<file path="config.mk">
export PLATFORM = asap7
export DESIGN_NAME = text_buffer
export DESIGN_NICKNAME = d
export VERILOG_FILES = /design/src/rtl/text_buffer.sv
export SDC_FILE = /design/constraint.sdc
export NUM_CORES = 1
export LEC_CHECK = 0
export BUFFER_PORTS_ARGS = -buffer_cell BUFx3_ASAP7_75t_R
export CELL_PAD_IN_SITES_DETAIL_PLACEMENT = 0
export CELL_PAD_IN_SITES_GLOBAL_PLACEMENT = 2
export CORE_MARGIN = 1.2
export CORE_UTILIZATION = 38
export CORNER = BC
export DETAILED_ROUTE_END_ITERATION = 10
export GPL_ROUTABILITY_DRIVEN = 1
export PLACE_DENSITY = 0.83
export SYNTH_ARGS = -nofsm -noshare
export SYNTH_HDL_FRONTEND = slang
export SYNTH_SLANG_ARGS = --single-unit
</file>
<file path="constraint.sdc">
# times in ps, capacitances in fF
create_clock -name clk -period 380 [get_ports clk]
set_input_delay 76 -clock clk [delete_from_list [all_inputs] [get_ports clk]]
set_output_delay 76 -clock clk [all_outputs]
set_load 1 [all_outputs]
</file>
<file path="src/rtl/text_buffer.sv">
`default_nettype none
// ============================================================================
// Module   : text_buffer
// Purpose  : Cursor-edited COLS x ROWS ASCII screen store that feeds the VGA
//            text renderer. It takes a byte stream and serves the code for the
//            cell under pixel (x, y) with a one-cycle registered latency.
// Options  : CURSOR_BLINK_EN - when defined, a blinking '_' cursor is
//            overlaid on the cell at cursor_idx while the buffer is not full.
// Revision : 1.0 - initial release
// ============================================================================
module text_buffer #(
  parameter int COLS       = 32,
  parameter int ROWS       = 4,
  parameter int X0         = 192,
  parameter int Y0         = 208,
  parameter int BLINK_BITS = 25
) (
  input  logic       clk,
  input  logic       reset,
  input  logic       wr_valid,
  input  logic [7:0] wr_data,
  output logic       wr_ready,
  input  logic [9:0] x,
  input  logic [9:0] y,
  output logic [7:0] ascii_code,
  output logic [7:0] cursor_idx,
  output logic       full
);

  localparam int         CELLS   = COLS * ROWS;
  localparam int         AW      = $clog2(CELLS);
  localparam int         CB      = $clog2(COLS);
  localparam int         RB      = $clog2(ROWS);
  localparam logic [7:0] CELLS_C = 8'(CELLS);
  localparam logic [7:0] SPACE   = 8'h20;
  localparam logic [7:0] CH_BS   = 8'h08;
  localparam logic [7:0] CH_CR   = 8'h0D;
  localparam logic [7:0] CH_FF   = 8'h0C;

  typedef enum logic [0:0] {
    CLEAR = 1'b0,
    IDLE  = 1'b1
  } state_t;

  state_t          state_q, state_d;
  logic [AW-1:0]   clr_addr_q, clr_addr_d;
  logic [7:0]      cursor_q, cursor_d;
  logic [7:0]      ascii_code_q, ascii_code_d;

  logic [7:0]      mem [CELLS];
  logic            mem_we;
  logic [AW-1:0]   mem_waddr;
  logic [7:0]      mem_wdata;

  logic            full_w;
  logic [7:0]      bs_idx;
  logic [8:0]      cr_next;
  logic [9:0]      x_off, y_off;
  logic            in_win;
  logic [AW-1:0]   rd_addr;
  logic            show_cursor;
  logic            unused_bits;

  assign full_w     = (cursor_q == CELLS_C);
  assign full       = full_w;
  assign cursor_idx = cursor_q;
  assign ascii_code = ascii_code_q;

  // Backspace target and next-row start (OR-ing in the column bits then
  // adding one lands on the first column of the following row).
  assign bs_idx  = cursor_q - 8'd1;
  assign cr_next = {1'b0, cursor_q | 8'(COLS - 1)} + 9'd1;

  // Editing FSM: owns the write port, either clearing or applying input bytes.
  always_comb begin
    state_d    = state_q;
    clr_addr_d = clr_addr_q;
    cursor_d   = cursor_q;
    mem_we     = 1'b0;
    mem_waddr  = clr_addr_q;
    mem_wdata  = SPACE;
    wr_ready   = 1'b0;
    case (state_q)
      CLEAR: begin
        mem_we     = 1'b1;
        clr_addr_d = clr_addr_q + 1'b1;
        if (clr_addr_q == AW'(CELLS - 1)) begin
          state_d = IDLE;
        end
      end
      IDLE: begin
        wr_ready = 1'b1;
        if (wr_valid) begin
          if (wr_data >= 8'h20 && wr_data <= 8'h7E) begin
            // Once full, printable bytes are accepted but discarded.
            if (!full_w) begin
              mem_we    = 1'b1;
              mem_waddr = cursor_q[AW-1:0];
              mem_wdata = wr_data;
              cursor_d  = cursor_q + 8'd1;
            end
          end else if (wr_data == CH_BS) begin
            if (cursor_q != 8'd0) begin
              mem_we    = 1'b1;
              mem_waddr = bs_idx[AW-1:0];
              mem_wdata = SPACE;
              cursor_d  = bs_idx;
            end
          end else if (wr_data == CH_CR) begin
            cursor_d = (cr_next > 9'(CELLS)) ? CELLS_C : cr_next[7:0];
          end else if (wr_data == CH_FF) begin
            cursor_d   = 8'd0;
            clr_addr_d = '0;
            state_d    = CLEAR;
          end
        end
      end
      default: begin
        state_d    = CLEAR;
        clr_addr_d = '0;
      end
    endcase
  end

  // Control state register; reset restarts the screen clear from cell 0.
  always_ff @(posedge clk) begin
    if (reset) begin
      state_q      <= CLEAR;
      clr_addr_q   <= '0;
      cursor_q     <= 8'd0;
      ascii_code_q <= 8'h00;
    end else begin
      state_q      <= state_d;
      clr_addr_q   <= clr_addr_d;
      cursor_q     <= cursor_d;
      ascii_code_q <= ascii_code_d;
    end
  end

  // Character RAM write port; the registered read below sees the old value
  // when both ports hit the same cell in one cycle.
  always_ff @(posedge clk) begin
    if (mem_we) begin
      mem[mem_waddr] <= mem_wdata;
    end
  end

  // Window test is done on the raw coordinates so the wrapped offsets of
  // out-of-window pixels never select a cell.
  assign x_off   = x - 10'(X0);
  assign y_off   = y - 10'(Y0);
  assign in_win  = (x >= 10'(X0)) && (x < 10'(X0 + 8 * COLS)) &&
                   (y >= 10'(Y0)) && (y < 10'(Y0 + 16 * ROWS));
  assign rd_addr = {y_off[4 +: RB], x_off[3 +: CB]};

  // Pixel offset bits below the cell size and above the window are not used.
  assign unused_bits = ^{x_off[2:0], x_off[9:3+CB], y_off[3:0], y_off[9:4+RB]};

`ifdef CURSOR_BLINK_EN
  logic [BLINK_BITS-1:0] blink_q, blink_d;

  assign blink_d = blink_q + 1'b1;

  // Free-running blink timer; the cursor is drawn while its MSB is set.
  always_ff @(posedge clk) begin
    if (reset) begin
      blink_q <= '0;
    end else begin
      blink_q <= blink_d;
    end
  end

  assign show_cursor = blink_q[BLINK_BITS-1] && !full_w &&
                       (8'(rd_addr) == cursor_q);
`else
  logic unused_blink;
  assign unused_blink = (BLINK_BITS > 0);
  assign show_cursor  = 1'b0;
`endif

  // Read-port mux: RAM data (or cursor glyph) inside the window, NUL outside.
  always_comb begin
    ascii_code_d = 8'h00;
    if (in_win) begin
      ascii_code_d = show_cursor ? 8'h5F : mem[rd_addr];
    end
  end

endmodule
`default_nettype wire

</file>
==> results of run 1 <==
state kept, by name, summed over array words and instances, names as in the netlist:
| signal | flops |
|---|---|
| mem | 896 |
| cursor_idx | 8 |
| ascii_code | 7 |
| clr_addr_q | 7 |
| state_q | 1 |
synthesized netlist by cell type, drive strengths merged:
master and n:
OR3 216, NOR3 3, OR2 6, AOI211 4, AND2 75, AOI221 1, OR5 5, OA21 420
INV 448, AND5 4, AND4 27, AOI21 127, AO33 37, DFFHQN 919, AO22 4, NAND2 821
AO31 2, AOI22 5, AO21 507, AND3 236, OR4 92, AO221 13, AO32 5, TIELO 1
NOR2 335, OA22 2, AO211 4, OAI21 34, OAI22 4, NAND3 4, OA211 427, BUF 486
XNOR2 7
where the power goes:
| group | switching (mW) | leakage, nW | total [mW] | internal [mW] |
|---|---|---|---|---|
| registers | 0.0513 | 129 | 3.80 | 3.75 |
| clock network | 1.35 | 18.5 | 2.68 | 1.33 |
| logic | 0.360 | 365 | 0.709 | 0.349 |
worst max-delay path, cell delays in order, from the launching register on:
cell and delay, ps:
DFFHQNx1 63, NAND3x1 13, OR4x1 37, AO22x2 29
BUFx3 21, NAND2x1 19, AO221x1 32, BUFx6f 18
NOR2x1 20, BUFx6f 21, NAND2x1 30, OA21x2 22
cells by family after synthesis:
family / share of synthesized area (%)
XOR/XNOR: 0.170
other: 0.00663
AND/OR/NAND/NOR: 24.7
AO/OA/AOI/OAI: 25.5
flip-flops: 40.7
buffers and inverters: 8.92
per-stage QoR:
stage | area [µm²] | utilization [%] | std cells | setup WS (ps) | hold WS, ps
6_report | 701 | 40.8 | 5691 | 23.3 | 14.8
5_1_grt | 701 | 40.8 | 5691 | 15.2 | 9.07
4_1_cts | 701 | 40.8 | 5691 | 30.4 | 3.57
3_5_place_dp | 681 | 39.6 | 5603 | -7.12 | 37.6
3_3_place_gp | 681 | 39.6 | 5603 | -6.57 | 37.3
2_1_floorplan | 660 | - | 5281 | -3.32 | 36.6
worst min-delay path by stage:
stage	endpoint	cells after the start
2_1_floorplan	mem[61][1]$_DFFE_PP_	1
3_3_place_gp	mem[123][4]$_DFFE_PP_	1
3_5_place_dp	mem[61][4]$_DFFE_PP_	1
4_1_cts	cursor_idx[4]$_SDFFE_PP0P_	3
5_1_grt	cursor_idx[4]$_SDFFE_PP0P_	3
6_report	clr_addr_q[6]$_SDFFE_PP0P_	3
layout by cell type, fill, tap and decap left out, types with 198 or more instances in the layout:
cell type,instances
AND3x1,236
AO21x1,501
BUFx3,224
BUFx6f,198
DFFHQNx1,919
INVx1,443
NAND2x1,812
NOR2x1,335
OA211x2,427
OA21x2,420
OR3x1,216
routing by layer:
| metal | vias to the layer above | track usage (%) | part of all wire [%] |
|---|---|---|---|
| M1 | 17800 | - | - |
| M2 | 26900 | 25.0 | 41 |
| M3 | 2379 | 20.5 | 48 |
| M4 | 176 | 1.91 | 8.6 |
| M5 | 2 | 1.25 | 1.6 |
| M6 | 0 | 0 | 0.0059 |
| M7 | - | 0 | 0 |
layout make-up:
cell class                 count  area, µm²
clock buffer                  75       17.8
tap                          383       11.2
multi-input combinational   3427        333
sequential                   919        268
fill                        8312       1020
clock inverter                12       1.91
inverter                     448       19.7
timing repair buffer         426       49.3
tie                            1     0.0437
==> summary.md, run 1 <==
| Metric | Value |
|---|---|
| DP Wirelength | `between 10,000 and 15,000 µm` |
| Rows | `between 150 and 200` |
| Via count | `47,300` |
| Leak | `about 510 nW` |
| Synth Register Bits | `around 920` |
| CTS Hold Bufs | `1` |
| DR WL M4 | `~1500 µm` |
| Min-delay worst type | `in2reg` |
| Slew @ Worst Pin | `133 ps` |
| Status | `complete, no violations` |
| Post-Syn Instances | `between 5,000 and 6,000` |
| TritonCTS clock tree | `done` |
| Share of cells above drive strength 1 | `between 20% and 30%` |
| WL final | `16,900 µm` |
| Unique masters post-synth | `between 40 and 50` |
| FF-to-FF setup slack | `around 23 ps` |
| Synth top area share | `between 40% and 50%` |
| CP required | `449 ps` |
| Final Critical Period | `approximately 360 ps` |
| Post-CTS setup buffer count | `0` |
| Crit path max fanout | `16` |
| Syn_area_per_cell | `0.125 µm²` |
| Reg2Reg Depth | `11` |
| Drt initial violations | `~1,200` |
| Post-Syn Area | `659 µm²` |
| Post-CTS sizing | `0` |
| Nets | `roughly 5,300` |
| Routed length per instance | `2.97 µm` |
| DRC Markers | `0` |
| Port bufs | `40` |
| Starting Density | `a little under two fifths` |
| H-tree depth | `2` |
| Vias/cell | `8.30` |
| IO Pins | `49` |
| Worst setup path category | `reg2reg` |
| Worst Setup SP | `cursor_idx[3]$_SDFFE_PP0P_` |
| Top post-synthesis cells by area | `DFFHQNx1, NAND2x1, OA211x2` |
| R2R Path End | `mem[90][5]$_DFFE_PP_` |
| Layout Area Growth over Synthesis | `6.30%` |
| Vias in the first global route | `around 40,000` |
| Max-slew headroom | `58.5%` |
| DRT M2 WL | `6990 µm` |
| Setup TNS Final | `0 ps` |
| Syn Nets | `5,312` |
| Hold violation count in the final report | `0` |
| Count of pins over their slew limit | `0` |
| M3 wire length | `between 8000 and 9000 µm` |
| VDD IR max | `4.72 mV` |
| CTS Sinks | `between 900 and 1,000` |
| CTS Root Cell | `BUFx8` |
| Global route overflow | `0` |
| Max clock buf depth | `3` |
| DIE AREA | `just under 2000 µm²` |
| Clock slew at reported path FFs | `14 ps` |
| Pwr/cell area | `10,300 nW/µm²` |
| Global-route wire length before repair | `about 24,000 µm` |
| Hold Path Origin | `reset` |
| Clock Latency Late Sink | `between 80 and 90 ps` |
| Post-route ant nets | `0` |
| Largest net degree at the start of global routing | `59` |
| Max Cap Violations | `0` |
| GP Congestion | `0.588` |
| Crit path arrival time | `~430 ps` |
| Total power | `a little over 7 mW` |
| Die height | `about 44 µm` |
| Worst reg2reg startpoint | `cursor_idx[3]$_SDFFE_PP0P_` |
| # setup viols final | `0` |
| CTS buffer count | `48` |
| Core Footprint | `roughly 1700 µm²` |
| Crit path capture | `mem[90][5]$_DFFE_PP_` |
| Post-synthesis sequential area ratio | `40.7%` |
| Die Wd | `~44 µm` |
| Layout Skew | `around 10 ps` |
| ANT cells | `0` |
| Cell taking the most area after synthesis | `DFFHQNx1` |
| RSZ-0062 raised after global routing | `false` |
| Crit path capture type | `register` |
| GRT Overall Usage | `10.0%` |
| Tcrit/Tclk final | `about 94%` |
| Drt pass-1 iters | `4` |
| Peak Freq | `~2800 MHz` |
| Critical Path Start Type | `register` |
| Synth Warn # | `1` |
Note: power is estimated with default switching activity, not from simulation.
==> run 2: changes to the inputs <==
- ABC_AREA: not set -> 0
- PLACE_DENSITY: 0.83 -> 0.88
==> summary.md, run 2 (synthesized netlist as in run 1, its figures left out) <==
| Metric | Value |
|---|---|
| Reg2Reg Depth | `11 (unchanged)` |
| CP required | `451 ps (about the same)` |
| GRT Overall Usage | `9.87% (-0.16 points)` |
| Placed Area | `678 µm² (-0.44%)` |
| VDD IR max | `6.23 mV (+32%)` |
| Post-route ant nets | `0 (unchanged)` |
| Setup TNS Final | `0 ps (unchanged)` |
| WL final | `16,600 µm (-1.8%)` |
| Peak Freq | `2800 MHz (-0.30%)` |
| TritonCTS clock tree | `done` |
| H-tree depth | `2 (unchanged)` |
| Vias/cell | `8.32 (+0.23%)` |
| Share of cells above drive strength 1 | `29.4% (-0.33 points)` |
| Via count | `47,100 (-0.21%)` |
| Max clock buf depth | `3 (unchanged)` |
| CTS Root Cell | `BUFx8` |
| Post-route setup slack | `22.2 ps (-1.07 ps)` |
| Largest net degree at the start of global routing | `56 (-5.1%)` |
| Critical Path Start Type | `register` |
| Global-route wire length before repair | `24,100 µm (-0.97%)` |
| Hold violation count in the final report | `0 (unchanged)` |
| Crit path max fanout | `16 (unchanged)` |
| Pwr/cell area | `10,400 nW/µm² (+1.9%)` |
| Total power | `7.30 mW (+1.6%)` |
| Die Wd | `44.1 µm (unchanged)` |
| Area of the multi-input gates | `333 µm² (unchanged)` |
| Clock slew at reported path FFs | `14 ps (about the same)` |
| Layout Area Growth over Synthesis | `6.05%` |
| DRT M2 WL | `6760 µm (-3.4%)` |
| Register area | `268 µm² (unchanged)` |
| # setup viols final | `0 (unchanged)` |
| GP Congestion | `0.571 (-3.0%)` |
| DIE AREA | `1940 µm² (unchanged)` |
| Max FFs per register | `896 (unchanged)` |
| RSZ-0062 raised after global routing | `false` |
| Drt pass-1 iters | `4 (unchanged)` |
| DRC Markers | `0 (unchanged)` |
| M3 wire length | `7990 µm (-2.1%)` |
| Rows | `153 (unchanged)` |
| IO Pins | `49 (unchanged)` |
| Tcrit/Tclk final | `94.1% (+0.28 points)` |
| Routed length per instance | `2.92 µm (-1.4%)` |
| Final instance area | `699 µm² (-0.24%)` |
| Most common cell after layout, fill and taps aside | `DFFHQNx1` |
| Count of pins over their slew limit | `0 (unchanged)` |
| Worst Hold Depth | `3 (unchanged)` |
| Min-delay worst type | `in2reg` |
| Status | `complete, no violations` |
| Clock Latency Late Sink | `84 ps (about the same)` |
| Most flop-heavy register | `mem` |
| Post-CTS setup buffer count | `0 (unchanged)` |
| Vias in the first global route | `40,000 (-0.68%)` |
| Drt initial violations | `1,211 (+2.5%)` |
| Die height | `44.1 µm (unchanged)` |
| Final Critical Period | `358 ps (+1.07 ps)` |
| DP Wirelength | `11,300 µm (-0.31%)` |
| Worst setup path category | `reg2reg` |
| Layout Skew | `10.5 ps (+0.357 ps)` |
| WHS | `15.8 ps (+0.975 ps)` |
| DR WL M4 | `1620 µm (+11%)` |
| Max Cap Violations | `0 (unchanged)` |
| Global route overflow | `0 (unchanged)` |
| DP Worst Slack | `-9.55 ps (-2.43 ps)` |
| Starting Density | `38.4% (unchanged)` |
| ANT cells | `0 (unchanged)` |
| CTS Sinks | `919 (unchanged)` |
| Leak | `510 nW (-0.54%)` |
| Most frequent cells in the layout | `DFFHQNx1, NAND2x1, AO21x1` |
| Crit path capture type | `register` |
| Max-slew headroom | `59.2% (+0.63 points)` |
| Nets | `5,278 (-0.45%)` |
| Fill cells | `8,272 (-0.48%)` |
| CTS buffer count | `48 (unchanged)` |
| Crit path arrival time | `429 ps (+2 ps)` |
| Port bufs | `40 (unchanged)` |
| Slew @ Worst Pin | `131 ps (-2.02 ps)` |
| Core Footprint | `1720 µm² (unchanged)` |
## run 2: final timing paths
kind / slack [ps] / to / start
hold / removal: 16 / cursor_idx[4]$_SDFFE_PP0P_ / reset
hold reg to reg: 38 / mem[29][5]$_DFFE_PP_ / mem[29][5]$_DFFE_PP_
setup reg to reg: 22 / mem[115][5]$_DFFE_PP_ / cursor_idx[2]$_SDFFE_PP0P_
setup / recovery: 22 / mem[115][5]$_DFFE_PP_ / cursor_idx[2]$_SDFFE_PP0P_
## run 2: routing by layer
metal,track usage [%],share of wire (%),up-vias
M7,0,0,-
M6,0,0,0
M5,1.08,1.3,0
M4,1.99,9.7,148
M3,19.9,48,2491
M2,24.9,41,26700
M1,-,-,17800
## run 2: report_power, final
group          internal (mW)  total, mW  switching (mW)  leakage, nW
clock network           1.44       2.80            1.35         20.0
logic                  0.348      0.705           0.357          361
registers               3.75       3.80          0.0511          129
## run 2: final cells by class
type                    instances  area share (%)
clock inverters                12           0.277
flip-flops and latches        919            38.3
inverters                     448            2.82
well taps                     383            1.60
clock buffers                  74            2.73
multi-input cells            3427            47.6
repair buffers                402            6.63
tie cells                       1         0.00626
## run 2: stage by stage
| step | utilization, % | instances |
|---|---|---|
| 6_report | 40.7 | 5666 |
| 5_1_grt | 40.7 | 5666 |
| 4_1_cts | 40.7 | 5666 |
| 3_5_place_dp | 39.5 | 5579 |
| 3_3_place_gp | 39.5 | 5579 |
| 2_1_floorplan | - | 5281 |
## run 2: worst max-delay path, stage by stage, from the launching register on
cell,delay [ps]
DFFHQNx1,60
NAND3x1,15
OR4x1,37
AO22x2,33
BUFx6f,21
AO21x2,21
AO221x2,29
BUFx6f,18
OR4x2,38
BUFx6f,18
NAND2x1,12
OA21x2,16
## run 2: timing repair
action | in CTS | in global routing
hold buffers | 1 | 0
hold endpoints to repair | 4 | 0
resized for setup | 0 | 0
==> run 3: changes to the inputs <==
- CORE_MARGIN: 1.2 -> not set
==> summary.md, run 3 (synthesized netlist as in run 1, its figures left out) <==
| Metric | Value |
|---|---|
| WL final | `16,700 µm (+0.79%)` |
| Final Critical Period | `368 ps (+10.7 ps)` |
| CTS Sinks | `919 (unchanged)` |
| Crit path capture type | `register` |
| Layout Area Growth over Synthesis | `6.60%` |
| Routed length per instance | `2.94 µm (+0.58%)` |
| Tcrit/Tclk final | `97.0% (+2.8 points)` |
| GRT Overall Usage | `10.2% (+0.30 points)` |
| Clk pwr share | `40.1% (+1.8 points)` |
| Die Wd | `43.7 µm (-0.91%)` |
| VDD IR max | `5.66 mV (-9.1%)` |
| DP Worst Slack | `-16.2 ps (-6.67 ps)` |
| Pwr/cell area | `10,700 nW/µm² (+2.5%)` |
| Setup TNS Final | `0 ps (unchanged)` |
| Net Switching | `1.81 mW (+2.9%)` |
| Layout Skew | `12.0 ps (+1.45 ps)` |
| Crit path arrival time | `438 ps (+9 ps)` |
| Fill cells | `8,193 (-0.96%)` |
| CP required | `449 ps (-2 ps)` |
| Starting Density | `38.4% (unchanged)` |
| Max clock buf depth | `3 (unchanged)` |
| Critical Path Start Type | `register` |
| DIE AREA | `1910 µm² (-1.8%)` |
| DP Wirelength | `11,200 µm (-0.27%)` |
| Global-route wire length before repair | `24,200 µm (+0.32%)` |
| Via count | `47,500 (+0.75%)` |
| Rows | `153 (unchanged)` |
| Most frequent cells in the layout | `DFFHQNx1, NAND2x1, AO21x1` |
| Most common cell after layout, fill and taps aside | `DFFHQNx1` |
| Global route overflow | `0 (unchanged)` |
| Clock slew at reported path FFs | `15 ps (about the same)` |
| Peak Freq | `2710 MHz (-2.9%)` |
| WHS | `14.4 ps (-1.43 ps)` |
| Final instance area | `703 µm² (+0.52%)` |
| Placed Area | `679 µm² (+0.17%)` |
| Status | `complete, no violations` |
| GP Congestion | `0.582 (+2.1%)` |
| CTS buffer count | `49 (+2.1%)` |
| Min-delay worst type | `in2reg` |
| Vias in the first global route | `40,400 (+1.2%)` |
| Core Footprint | `1720 µm² (unchanged)` |
| Post-route setup slack | `11.6 ps (-10.7 ps)` |
| Crit path max fanout | `20 (+4)` |
| Port bufs | `40 (unchanged)` |
| H-tree depth | `2 (unchanged)` |
| Hold violation count in the final report | `0 (unchanged)` |
| CTS Root Cell | `BUFx8` |
| Die height | `43.7 µm (-0.91%)` |
| Post-route ant nets | `0 (unchanged)` |
| Clock Latency Late Sink | `89 ps (+5 ps)` |
| Count of pins over their slew limit | `0 (unchanged)` |
| Post-CTS setup buffer count | `0 (unchanged)` |
| RSZ-0062 raised after global routing | `false` |
| Nets | `5,287 (+0.17%)` |
| DRC Markers | `0 (unchanged)` |
| Max-slew headroom | `37.8% (-21 points)` |
| Largest net degree at the start of global routing | `82 (+46%)` |
| Max FFs per register | `896 (unchanged)` |
| Slew @ Worst Pin | `199 ps (+68.3 ps)` |
| Post-CTS sizing | `0 (unchanged)` |
| Final core utilization | `40.9% (+0.21 points)` |
| P_int | `5.71 mW (+3.0%)` |
| ANT cells | `0 (unchanged)` |
| TritonCTS clock tree | `done` |
| Max Cap Violations | `0 (unchanged)` |
| Sw frac | `24.1% (-0.028 points)` |
| Share of cells above drive strength 1 | `29.5% (+0.16 points)` |
| # setup viols final | `0 (unchanged)` |
| CTS Hold Bufs | `1 (unchanged)` |
| Drt pass-1 iters | `6 (+2)` |
| Drt initial violations | `1,097 (-9.4%)` |
| Sequential power share | `50.5% (-1.5 points)` |
| Most flop-heavy register | `mem` |
| Leak | `514 nW (+0.89%)` |
| IO Pins | `49 (unchanged)` |
| Comb pwr share | `9.4% (-0.3 points)` |
| Worst setup path category | `reg2reg` |
| Vias/cell | `8.37 (+0.54%)` |
[run 3: path summary, 6_finish.rpt]
| path | cells after the start | end | startpoint | slack (ps) |
|---|---|---|---|---|
| min | 3 | cursor_idx[4]$_SDFFE_PP0P_ | reset | 14 |
| max | 11 | mem[116][3]$_DFFE_PP_ | cursor_idx[3]$_SDFFE_PP0P_ | 12 |
| max reg2reg | 11 | mem[116][3]$_DFFE_PP_ | cursor_idx[3]$_SDFFE_PP0P_ | 12 |
| min reg2reg | 1 | mem[125][0]$_DFFE_PP_ | mem[125][0]$_DFFE_PP_ | 37 |
[run 3: power by group through the flow]
| stage | sequential (mW) | clock (mW) | combinational [mW] |
|---|---|---|---|
| finish | 3.80 | 3.01 | 0.709 |
| global route | 3.79 | 3.13 | 0.730 |
| CTS | 3.80 | 3.02 | 0.702 |
| detailed placement | 3.93 | 0 | 0.699 |
| global placement | 3.93 | 0 | 0.698 |
| floorplan | 3.93 | 0 | 0.567 |
[run 3: per-layer routing]
layer | GRT usage (%) | wire [µm]
M2 | 25.6 | 6840
M3 | 20.6 | 8020
M4 | 2.05 | 1610
M5 | 1.14 | 220
M6 | 0 | 4
M7 | 0 | 0
[run 3: worst max-delay path, stage by stage (launching register included)]
cell	delay (ps)
DFFHQNx1	65
NAND3x1	14
OR4x1	37
AO22x2	30
BUFx6f	18
BUFx6f	14
AND2x2	15
AO221x1	23
BUFx6f	15
OR4x2	59
NAND2x1	15
OA21x2	17
[run 3: final cells by class]
type / count / area [µm²] / area share [%]
tie: 1 / 0.0437 / 0.00622
clock buffer: 77 / 21.0 / 2.98
sequential: 919 / 268 / 38.1
inverter: 448 / 19.7 / 2.80
multi-input combinational: 3427 / 333 / 47.4
timing repair buffer: 410 / 47.5 / 6.76
clock inverter: 13 / 2.57 / 0.365
tap: 383 / 11.2 / 1.59
[run 3: per-stage QoR]
step	cells	total power, mW
2_1_floorplan	5281	4.49
3_3_place_gp	5587	4.63
3_5_place_dp	5587	4.63
4_1_cts	5678	7.53
5_1_grt	5678	7.65
6_report	5678	7.52
